--- config.mk ---
export PLATFORM = asap7
export DESIGN_NAME = regbank_write_arbiter
export DESIGN_NICKNAME = d
export VERILOG_FILES = /design/src/rtl/regbank_write_arbiter.sv
export SDC_FILE = /design/constraint.sdc
export NUM_CORES = 1
export LEC_CHECK = 0
export ABC_AREA = 1
export BUFFER_PORTS_ARGS = -buffer_cell BUFx2_ASAP7_75t_R
export CAP_MARGIN = 0
export CORE_UTILIZATION = 40
export CORNER = BC
export DETAILED_ROUTE_END_ITERATION = 10
export PLACE_DENSITY = 0.78
export SKIP_CTS_REPAIR_TIMING = 1
export SLEW_MARGIN = 10
export SYNTH_ARGS = -nofsm -noshare
export SYNTH_HDL_FRONTEND = slang
export SYNTH_SLANG_ARGS = --single-unit
export TNS_END_PERCENT = 10
--- constraint.sdc ---
# times in ps, capacitances in fF
create_clock -name clk -period 843 [get_ports clk]
set_input_delay 0 -clock clk [delete_from_list [all_inputs] [get_ports clk]]
set_output_delay 0 -clock clk [all_outputs]
set_load 3 [all_outputs]
--- src/rtl/regbank_write_arbiter.sv ---
// Round-robin write-port arbiter for the 4x16 display register bank.
// Registered one-hot grant doubles as the write strobe; lock holds the port for up to MAX_HOLD cycles.
module regbank_write_arbiter #(
    parameter int N_REQ    = 4,
    parameter int DATA_W   = 16,
    parameter int ADDR_W   = 2,
    parameter int MAX_HOLD = 4
) (
    input  logic                      clk,
    input  logic                      reset,
    input  logic [N_REQ-1:0]          req,
    input  logic [N_REQ-1:0]          lock,
    input  logic [N_REQ*ADDR_W-1:0]   addr,
    input  logic [N_REQ*DATA_W-1:0]   wdata,
    output logic [N_REQ-1:0]          gnt,
    output logic                      w_en,
    output logic [ADDR_W-1:0]         w_addr,
    output logic [DATA_W-1:0]         w_data,
    output logic [$clog2(N_REQ)-1:0]  owner,
    output logic                      busy
);

    localparam int IDX_W = $clog2(N_REQ);
    localparam int HC_W  = $clog2(MAX_HOLD + 1);

    typedef enum logic {S_IDLE, S_GRANT} state_t;

    state_t             r_state;
    logic [IDX_W-1:0]   r_rr_ptr;
    logic [IDX_W-1:0]   r_owner;
    logic [HC_W-1:0]    r_hold;
    logic [N_REQ-1:0]   r_gnt;
    logic [ADDR_W-1:0]  r_w_addr;
    logic [DATA_W-1:0]  r_w_data;

    state_t             w_state_nxt;
    logic [IDX_W-1:0]   w_rr_ptr_nxt;
    logic [IDX_W-1:0]   w_owner_nxt;
    logic [HC_W-1:0]    w_hold_nxt;
    logic [N_REQ-1:0]   w_gnt_nxt;
    logic [ADDR_W-1:0]  w_addr_nxt;
    logic [DATA_W-1:0]  w_data_nxt;
    logic [IDX_W-1:0]   w_pick_ptr;
    logic [IDX_W:0]     w_pick;
    logic               w_hit;
    logic [IDX_W-1:0]   w_win;
    logic               w_cont;
    logic               w_load;
    logic [IDX_W-1:0]   w_src;

    // (p + k) mod N_REQ for k < N_REQ; works for non-power-of-two N_REQ.
    function automatic logic [IDX_W-1:0] f_add(input logic [IDX_W-1:0] p, input int k);
        logic [IDX_W:0] s;
        s = {1'b0, p} + (IDX_W+1)'(k);
        if (s >= (IDX_W+1)'(N_REQ))
            s = s - (IDX_W+1)'(N_REQ);
        return s[IDX_W-1:0];
    endfunction

    // Returns {hit, index} of the first set request scanning from ptr upward.
    function automatic logic [IDX_W:0] f_pick(input logic [N_REQ-1:0] rq, input logic [IDX_W-1:0] ptr);
        logic             hit;
        logic [IDX_W-1:0] idx;
        logic [IDX_W-1:0] j;
        hit = 1'b0;
        idx = '0;
        for (int i = N_REQ - 1; i >= 0; i--) begin
            j = f_add(ptr, i);
            if (rq[j]) begin
                hit = 1'b1;
                idx = j;
            end
        end
        return {hit, idx};
    endfunction

    always_comb begin
        w_state_nxt  = r_state;
        w_rr_ptr_nxt = r_rr_ptr;
        w_owner_nxt  = r_owner;
        w_hold_nxt   = r_hold;
        w_gnt_nxt    = '0;
        w_load       = 1'b0;
        w_src        = r_owner;

        // On release the old owner drops to last priority.
        w_pick_ptr = (r_state == S_GRANT) ? f_add(r_owner, 1) : r_rr_ptr;
        w_pick     = f_pick(req, w_pick_ptr);
        w_hit      = w_pick[IDX_W];
        w_win      = w_pick[IDX_W-1:0];
        w_cont     = req[r_owner] && lock[r_owner] && (r_hold < HC_W'(MAX_HOLD));

        case (r_state)
            S_IDLE: begin
                if (w_hit) begin
                    w_state_nxt = S_GRANT;
                    w_owner_nxt = w_win;
                    w_hold_nxt  = HC_W'(1);
                    w_load      = 1'b1;
                    w_src       = w_win;
                end
            end
            S_GRANT: begin
                if (w_cont) begin
                    w_hold_nxt = r_hold + HC_W'(1);
                    w_load     = 1'b1;
                    w_src      = r_owner;
                end else begin
                    w_rr_ptr_nxt = w_pick_ptr;
                    if (w_hit) begin
                        w_owner_nxt = w_win;
                        w_hold_nxt  = HC_W'(1);
                        w_load      = 1'b1;
                        w_src       = w_win;
                    end else begin
                        w_state_nxt = S_IDLE;
                        w_hold_nxt  = '0;
                    end
                end
            end
            default: w_state_nxt = S_IDLE;
        endcase

        w_addr_nxt = r_w_addr;
        w_data_nxt = r_w_data;
        if (w_load) begin
            w_gnt_nxt[w_src] = 1'b1;
            w_addr_nxt       = addr[w_src*ADDR_W +: ADDR_W];
            w_data_nxt       = wdata[w_src*DATA_W +: DATA_W];
        end
    end

    always_ff @(posedge clk or negedge reset) begin
        if (!reset) begin
            r_state  <= S_IDLE;
            r_rr_ptr <= '0;
            r_owner  <= '0;
            r_hold   <= '0;
            r_gnt    <= '0;
            r_w_addr <= '0;
            r_w_data <= '0;
        end else begin
            r_state  <= w_state_nxt;
            r_rr_ptr <= w_rr_ptr_nxt;
            r_owner  <= w_owner_nxt;
            r_hold   <= w_hold_nxt;
            r_gnt    <= w_gnt_nxt;
            r_w_addr <= w_addr_nxt;
            r_w_data <= w_data_nxt;
        end
    end

    assign gnt    = r_gnt;
    assign w_en   = |r_gnt;
    assign w_addr = r_w_addr;
    assign w_data = r_w_data;
    assign owner  = r_owner;
    assign busy   = (r_state == S_GRANT);

endmodule
==> impl_metrics.yaml, run 1 <==
outcome:
  outcome: "finished with violations"
  violations: "negative hold slack"
clock_tree:
  cts.path.max_buffers: 2
  clk_latency_ps: 38
  cts.sinks: 30
  cts-buffers-inserted: 5
  h-tree-depth: 2
  cts_tree: "built"
  path_clk_slew_ps: 24
  root_buffer: "BUFx2"
die:
  fp.dieArea_um2: 140
  initial_utilization_pct: 40.8
  die_y_um: 11.8
  die_x_um: 11.8
  ioPinCount: 108
  rows: 36
  core-area_um2: 95.0
timing:
  fin_tns_setup_ps: 0
  maxSlewViolCount: 0
  hold_viol: 1
  fin_hold_ws_ps: -0.211
  fin_crit_ps: 571
  worst_pin_slew_ps: 194
  fmax_ghz: 1.75
  fin_skew_ps: 2.98
  fin_crit_sh_pct: 67.7
  rsz0062_at_grt: "no"
  slew_headroom_pct: 39.4
  finalSetupViolations: 0
critical_path:
  critical_path_buf_inv_count: 6
  path_delay_family: "buffers and inverters"
  arrival_ps: 606
  cp.required_ps: 878
  worstSetupPathType: "in -> reg"
  cp_common_cell: "INVx1"
  end_kind: "register"
  crit_path_top_delay_cell: "INVx1"
  critPathMaxStageDelay_ps: 127
  critPathLaunchType: "input pin"
  critPathMaxFanout: 26
  crit_chain: "BUFx2 > INVx1 > AND4x1 > INVx1 > OAI21x1 > INVx1 > NAND2x1 > OAI21x1 > INVx1 > NAND2x1 > NOR2x1 > AOI21x1 > AOI21x1 > BUFx2"
synthesis:
  ys_seq_area_share_pct: 29.3
  yosysTopAreaCell: "DFFASRHQNx1"
  yosys.area.top_type_share_pct: 29.3
  ys.flop_type: "DFFASRHQNx1"
  synth_cell_types: 24
  synth_cells: 338
  synth.area.top_cells: "DFFASRHQNx1 29%, NAND2x1 26%, AOI21x1 13%"
  ys_warn_count: 1
  post-synth-top-count-cell: "NAND2x1"
  async_flop_share_pct: 100
  synth_commonest_cells: "116 x NAND2x1, 48 x INVx1, 44 x AOI21x1"
  synth_seq_cells: 30
  netlist_area_um2: 38.8
  syn_area_per_cell_um2: 0.115
min_path:
  hold_path.class: "in -> reg"
global_routing:
  grt_first_pass_wirelength_um: 1460
  gr-total-overflow: 0
  first_global_vias: 3237
  grt_start_max_net_pins: 36
  grt_util_all_layers_pct: 8.04
final_layout:
  drive_above_1_share_pct: 37.1
  nets: 610
  syn2layout_area_growth_pct: 38.9
  diodes: 0
route:
  wl_per_cell_um: 1.55
  drc: 0
  vias: 3354
  viasPerCell: 5.58
  first_pass_iters: 2
  postRouteAntennaNets: 0
  routed_wl_um: 931
  drt-initial-drc-count: 25
placement:
  gp_congestion: 0.589
  hpwl_um: 727
  placement.io_buffers: 107
run:
  maxCapViolCount: 0
==> stage by stage <==
step | util (%) | area, µm² | hold WS, ps | setup WS, ps | std cells
after floorplan | - | 40.0 | -16.9 | 546 | 367
after global placement | 50.9 | 48.3 | 17.6 | 264 | 531
after detailed placement | 51.2 | 48.6 | 19.1 | 247 | 533
after CTS | 52.1 | 49.5 | -24.4 | 287 | 541
after global routing | 56.7 | 53.9 | -0.0238 | 246 | 601
final | 56.7 | 53.9 | -0.211 | 272 | 601
==> metal layers <==
metal / up-vias / GRT usage, % / wire [µm]
M1: 1390 / - / -
M2: 1711 / 16.8 / 315
M3: 205 / 15.7 / 452
M4: 48 / 4.97 / 125
M5: 0 / 1.99 / 37
M6: 0 / 0 / 0
M7: - / 0 / 0
==> state kept, by name, indices dropped and copies added (netlist names) <==
register / count
busy: 1
gnt: 4
owner: 2
r_hold: 3
r_rr_ptr: 2
w_addr: 2
w_data: 16
==> placed cells by master, fill, tap and decap left out <==
cell,Yosys,routed
BUFx2,6,172
NAND2x1,116,116
INVx1,48,48
AOI21x1,44,44
DFFASRHQNx1,30,30
TIEHIx1,1,30
NOR2x1,27,27
OAI21x1,25,25
AND2x2,7,7
AO21x1,4,4
OA21x2,4,4
AND4x1,3,3
AND3x1,3,3
INVx2,2,2
OR2x2,2,2
BUFx6f,6,2
XOR2x2,1,1
XNOR2x2,1,1
OR4x1,1,1
AO32x1,1,1
OA22x2,1,1
OR3x1,1,1
BUFx12,0,1
INVx4,0,1
BUFx8,0,1
BUFx3,3,1
==> worst paths after layout <==
| path | from | end | slack [ps] | cells past startpoint |
|---|---|---|---|---|
| hold reg to reg | r_hold[1] | r_hold[2] | 49 | 2 |
| setup reg to reg | busy | w_data[10] | 327 | 15 |
| setup / recovery | req[2] | w_data[10] | 272 | 14 |
| min in group asynchronous | reset | w_data[4] | 7 | 4 |
| max in group asynchronous | reset | w_data[2] | 809 | 4 |
| hold / removal | wdata[26] | w_data[10] | -0.2 | 6 |
==> final cells by class <==
| class | count | area, µm² |
|---|---|---|
| fill | 501 | 41.1 |
| multi-input combinational | 241 | 23.4 |
| timing repair buffer | 170 | 12.6 |
| sequential | 30 | 11.4 |
| inverter | 50 | 2.22 |
| tap | 72 | 2.10 |
| tie | 30 | 1.31 |
| clock buffer | 7 | 0.773 |
| clock inverter | 1 | 0.0875 |
==> tightest hold or removal path: cells and delay by family <==
family | cells | cell delay, ps
buffers and inverters | 3 | 28
AO/OA/AOI/OAI | 2 | 14
AND/OR/NAND/NOR | 1 | 9
==> logic make-up (layout without fill, tap and decap cells) <==
logic type,count (synthesis),after routing,share of synthesized area (%)
compound gates,79,79,23.4
flops,30,30,29.3
buf+inv,66,228,10.1
simple gates,160,160,36.3
xor+xnor,2,2,0.827
other cells,1,30,0.113
Power of run 1 is not shown: default switching activity piles up to over one toggle a cycle in this logic, so the estimate is an artifact.
==> run 2: changes to the inputs <==
Clock period 843 ps to 580 ps, I/O delays scaled along.
==> run 2 against run 1 <==
- setup slack got worse by 140 ps
- clock skew fell by 0.38 ps
- critical path depth rose by 2
- utilization rose by 0.21 points
- cell count rose by 0.33%
- final area rose by 0.38%
- clock-buffer cell count rose by 1
- the run now ends clean
- sequential cell count did not move
- register-to-register slack got worse by 200 ps
==> impl_metrics.yaml, run 2 (synthesized netlist as in run 1, its figures left out) <==
global_routing:
  first_global_vias: 3196
  grt_first_pass_wirelength_um: 1460
  grt_util_all_layers_pct: 8.01
  gr-total-overflow: 0
  grt_start_max_net_pins: 36
die:
  die_y_um: 11.8
  die_x_um: 11.8
  fp.dieArea_um2: 140
  core-area_um2: 95.0
  rows: 36
  ioPinCount: 108
  initial_utilization_pct: 40.8
clock_tree:
  cts.sinks: 30
  cts_tree: "built"
  root_buffer: "BUFx2"
  path_clk_slew_ps: 20
  cts-buffers-inserted: 5
  clk_latency_ps: 36
  h-tree-depth: 2
  cts.path.max_buffers: 2
timing:
  rsz0062_at_grt: "no"
  slew_headroom_pct: 52.4
  fmax_ghz: 2.23
  fin_crit_ps: 448
  worst_pin_slew_ps: 152
  fin_tns_setup_ps: 0
  fin_crit_sh_pct: 77.2
  finalSetupViolations: 0
  hold_viol: 0
  maxSlewViolCount: 0
  fin_skew_ps: 2.60
min_path:
  whs_path_depth: 6
  worstHoldStart: "wdata[45]"
  hold_path.class: "in -> reg"
  hold_end: "w_data[13]"
critical_path:
  arrival_ps: 482
  crit_chain: "NAND2x1 > OAI21x1 > NAND2x1 > OAI21x1 > NOR2x1 > INVx1 > NAND2x1 > AOI21x1 > OAI21x1 > BUFx3 > INVx1 > NAND2x1 > NOR2x1 > AOI21x1 > AOI21x1 > BUFx2"
  critPathMaxFanout: 21
  cp.required_ps: 614
  r2r-end: "w_data[1]"
  critPathMaxStageDelay_ps: 79
  end_kind: "register"
  crit_path_top_delay_cell: "INVx1"
  cp_common_cell: "NAND2x1"
  r2r_cells: 16
  r2r_start: "busy"
  critPathLaunchType: "register"
  reg2reg_setup_slack_ps: 132
  worstSetupPathType: "reg -> reg"
route:
  drc: 0
  vias: 3400
  dr_wl_m3_um: 441
  routed_wl_um: 923
  viasPerCell: 5.64
  top_layer: "M5"
  postRouteAntennaNets: 0
  drt-initial-drc-count: 44
  wl_per_cell_um: 1.53
  first_pass_iters: 3
  m4_length_um: 132
  wl_m2_um: 311
final_layout:
  finalNonFillerCells: 603
  mostFrequentLayoutCells: "172 x BUFx2, 116 x NAND2x1, 48 x INVx1, 44 x AOI21x1"
  drive_above_1_share_pct: 37.3
  fillers: 513
  syn2layout_area_growth_pct: 39.5
  diodes: 0
  largest_reg_flops: 16
  nets: 612
  final_common_cell: "BUFx2"
placement:
  post-place-cells: 536
  placement.io_buffers: 107
  gp_congestion: 0.564
  hpwl_um: 721
run:
  maxCapViolCount: 0
outcome:
  outcome: "completed"
-- run 2: cell count changes in the layout (fill, tap and decap cells not counted) --
cell,delta
BUFx3,+4
BUFx6f,-2
BUFx12,+1
INVx4,-1
-- run 2: through the flow --
step	hold slack [ps]	cell area, µm²	setup slack, ps	util [%]
floorplan	-16.9	40.0	283	-
global placement	17.9	48.7	162	51.2
detailed placement	18.6	48.9	158	51.5
CTS	-22.5	49.8	155	52.4
global route	0.233	54.1	112	56.9
finish	0.473	54.1	132	56.9
-- run 2: area by class of cell --
cell class	count	area (µm²)	area share, %
clock buffers	8	0.846	1.56
multi-input cells	241	23.4	43.4
flip-flops and latches	30	11.4	21.0
repair buffers	172	12.8	23.6
inverters	50	2.22	4.10
well taps	72	2.10	3.88
tie cells	30	1.31	2.43
-- run 2: layer usage --
layer  vias to the layer above  GRT usage, %
M6                           0             0
M4                          43          5.32
M5                           0          2.17
M2                        1748          16.7
M7                           -             0
M3                         215          15.3
M1                        1394             -
-- run 2: worst max-delay path, delay by kind of cell, from the launching register on --
family	cells	cell delay [ps]
AND/OR/NAND/NOR	6	134
buffers and inverters	4	132
AO/OA/AOI/OAI	6	86
flip-flops	1	76
-- run 2: worst max-delay path by stage --
stage                     start    endpoint  slack (ps)  cells past startpoint
after global routing       busy   w_data[1]         112                     16
after global placement     busy  w_data[10]         162                     15
after floorplan            busy  w_data[10]         283                     15
after detailed placement   busy   w_data[1]         158                     15
final                      busy   w_data[1]         132                     16
after CTS                  busy   w_data[1]         155                     15
Power of run 2 is left out for the same reason.
==> run 3: changes to the inputs <==
Clock period 580 ps to 460 ps, I/O delays scaled along.
==> run 3 against run 2 <==
- the flow now finishes with violations (negative hold slack)
- hold slack worse by 1.9 ps
- sequential cell count unchanged
- setup slack worse by 78 ps
- register-to-register slack worse by 78 ps
==> impl_metrics.yaml, run 3 (synthesized netlist as in run 1, its figures left out) <==
die:
  die_y_um: 11.8
  rows: 36
  fp.dieArea_um2: 140
  initial_utilization_pct: 40.8
  die_x_um: 11.8
  ioPinCount: 108
  core-area_um2: 95.0
critical_path:
  end_kind: "register"
  arrival_ps: 431
  reg2reg_setup_slack_ps: 54
  cp.required_ps: 485
  critPathLaunchType: "register"
  worstSetupPathType: "reg -> reg"
  critPathMaxFanout: 29
final_layout:
  final_common_cell: "BUFx2"
  mostFrequentLayoutCells: "170 x BUFx2, 116 x NAND2x1, 48 x INVx1, 44 x AOI21x1"
  diodes: 0
  drive_above_1_share_pct: 37.1
  nets: 610
  finalNonFillerCells: 601
  largest_reg_flops: 16
  syn2layout_area_growth_pct: 38.7
timing:
  worst_pin_slew_ps: 151
  maxSlewViolCount: 0
  slew_headroom_pct: 52.9
  rsz0062_at_grt: "no"
  hold_viol: 2
  fmax_ghz: 2.46
  fin_crit_sh_pct: 88.3
  fin_hold_ws_ps: -1.45
  fin_skew_ps: 2.62
  fin_crit_ps: 406
  finalSetupViolations: 0
  fin_tns_setup_ps: 0
global_routing:
  grt_start_max_net_pins: 31
  gr-total-overflow: 0
  grt_first_pass_wirelength_um: 1450
  first_global_vias: 3250
  grt_util_all_layers_pct: 8.03
route:
  vias: 3422
  routed_wl_um: 930
  drt-initial-drc-count: 74
  viasPerCell: 5.69
  first_pass_iters: 4
  drc: 0
  wl_per_cell_um: 1.55
  postRouteAntennaNets: 0
placement:
  hpwl_um: 719
  placement.io_buffers: 107
  post-place-cells: 535
  gp_congestion: 0.596
clock_tree:
  cts_tree: "built"
  cts.sinks: 30
  cts-buffers-inserted: 5
  clk_latency_ps: 37
  root_buffer: "BUFx2"
  cts.path.max_buffers: 2
  h-tree-depth: 2
  path_clk_slew_ps: 23
outcome:
  outcome: "finished with violations"
  violations: "negative hold slack"
run:
  maxCapViolCount: 0
min_path:
  hold_path.class: "in -> reg"
[run 3: changes by cell type in the layout (fill, tap and decap cells not counted), sizes merged]
cell,before,now
BUF,180,177
INV,50,51
[run 3: final timing paths]
kind,from,endpoint,cells after the start
setup reg to reg,busy,w_data[12],18
hold / removal,wdata[26],w_data[10],6
hold reg to reg,w_data[8],w_data[8],3
min in group asynchronous,reset,w_data[5],4
max in group asynchronous,reset,owner[1],4
setup / recovery,busy,w_data[12],18
[run 3: metrics by stage]
stage | area (µm²) | hold slack (ps) | util (%) | worst slack, ps
detailed placement | 48.7 | 19.4 | 51.2 | 90.8
global route | 53.8 | 0.953 | 56.6 | 39.3
global placement | 48.7 | 18.5 | 51.2 | 96.2
floorplan | 40.0 | -16.9 | - | 163
CTS | 49.5 | -24.4 | 52.1 | 86.9
finish | 53.8 | -1.45 | 56.6 | 54.0
[run 3: layer usage]
| metal | vias to the layer above | wire (µm) | global-route usage (%) |
|---|---|---|---|
| M1 | 1390 | - | - |
| M2 | 1753 | 307 | 16.2 |
| M3 | 229 | 448 | 15.5 |
| M4 | 50 | 131 | 5.29 |
| M5 | 0 | 42 | 2.53 |
| M6 | 0 | 0 | 0 |
| M7 | - | 0 | 0 |
[run 3: final cells by class]
cell class,instances,area (µm²)
Clock buffer,7,0.773
Multi-Input combinational cell,241,23.4
Tap cell,72,2.10
Sequential cell,30,11.4
Fill cell,500,41.2
Clock inverter,1,0.0875
Tie cell,30,1.31
Inverter,50,2.22
Timing Repair Buffer,170,12.5
[run 3: worst max-delay path, stage by stage (launching register included)]
cell and delay, ps:
DFFASRHQNx1 75, INVx2 25, NOR2x1 16, INVx1 15, OAI21x1 20, NOR2x1 14, OAI21x1 13, NAND2x1 17
OAI21x1 15, INVx2 11, NAND2x1 8, AOI21x1 28, BUFx3 44, NAND2x1 16, AOI21x1 11, BUFx2 18
OAI21x1 6, BUFx2 17, NAND2x1 7
Power of run 3 is left out for the same reason.
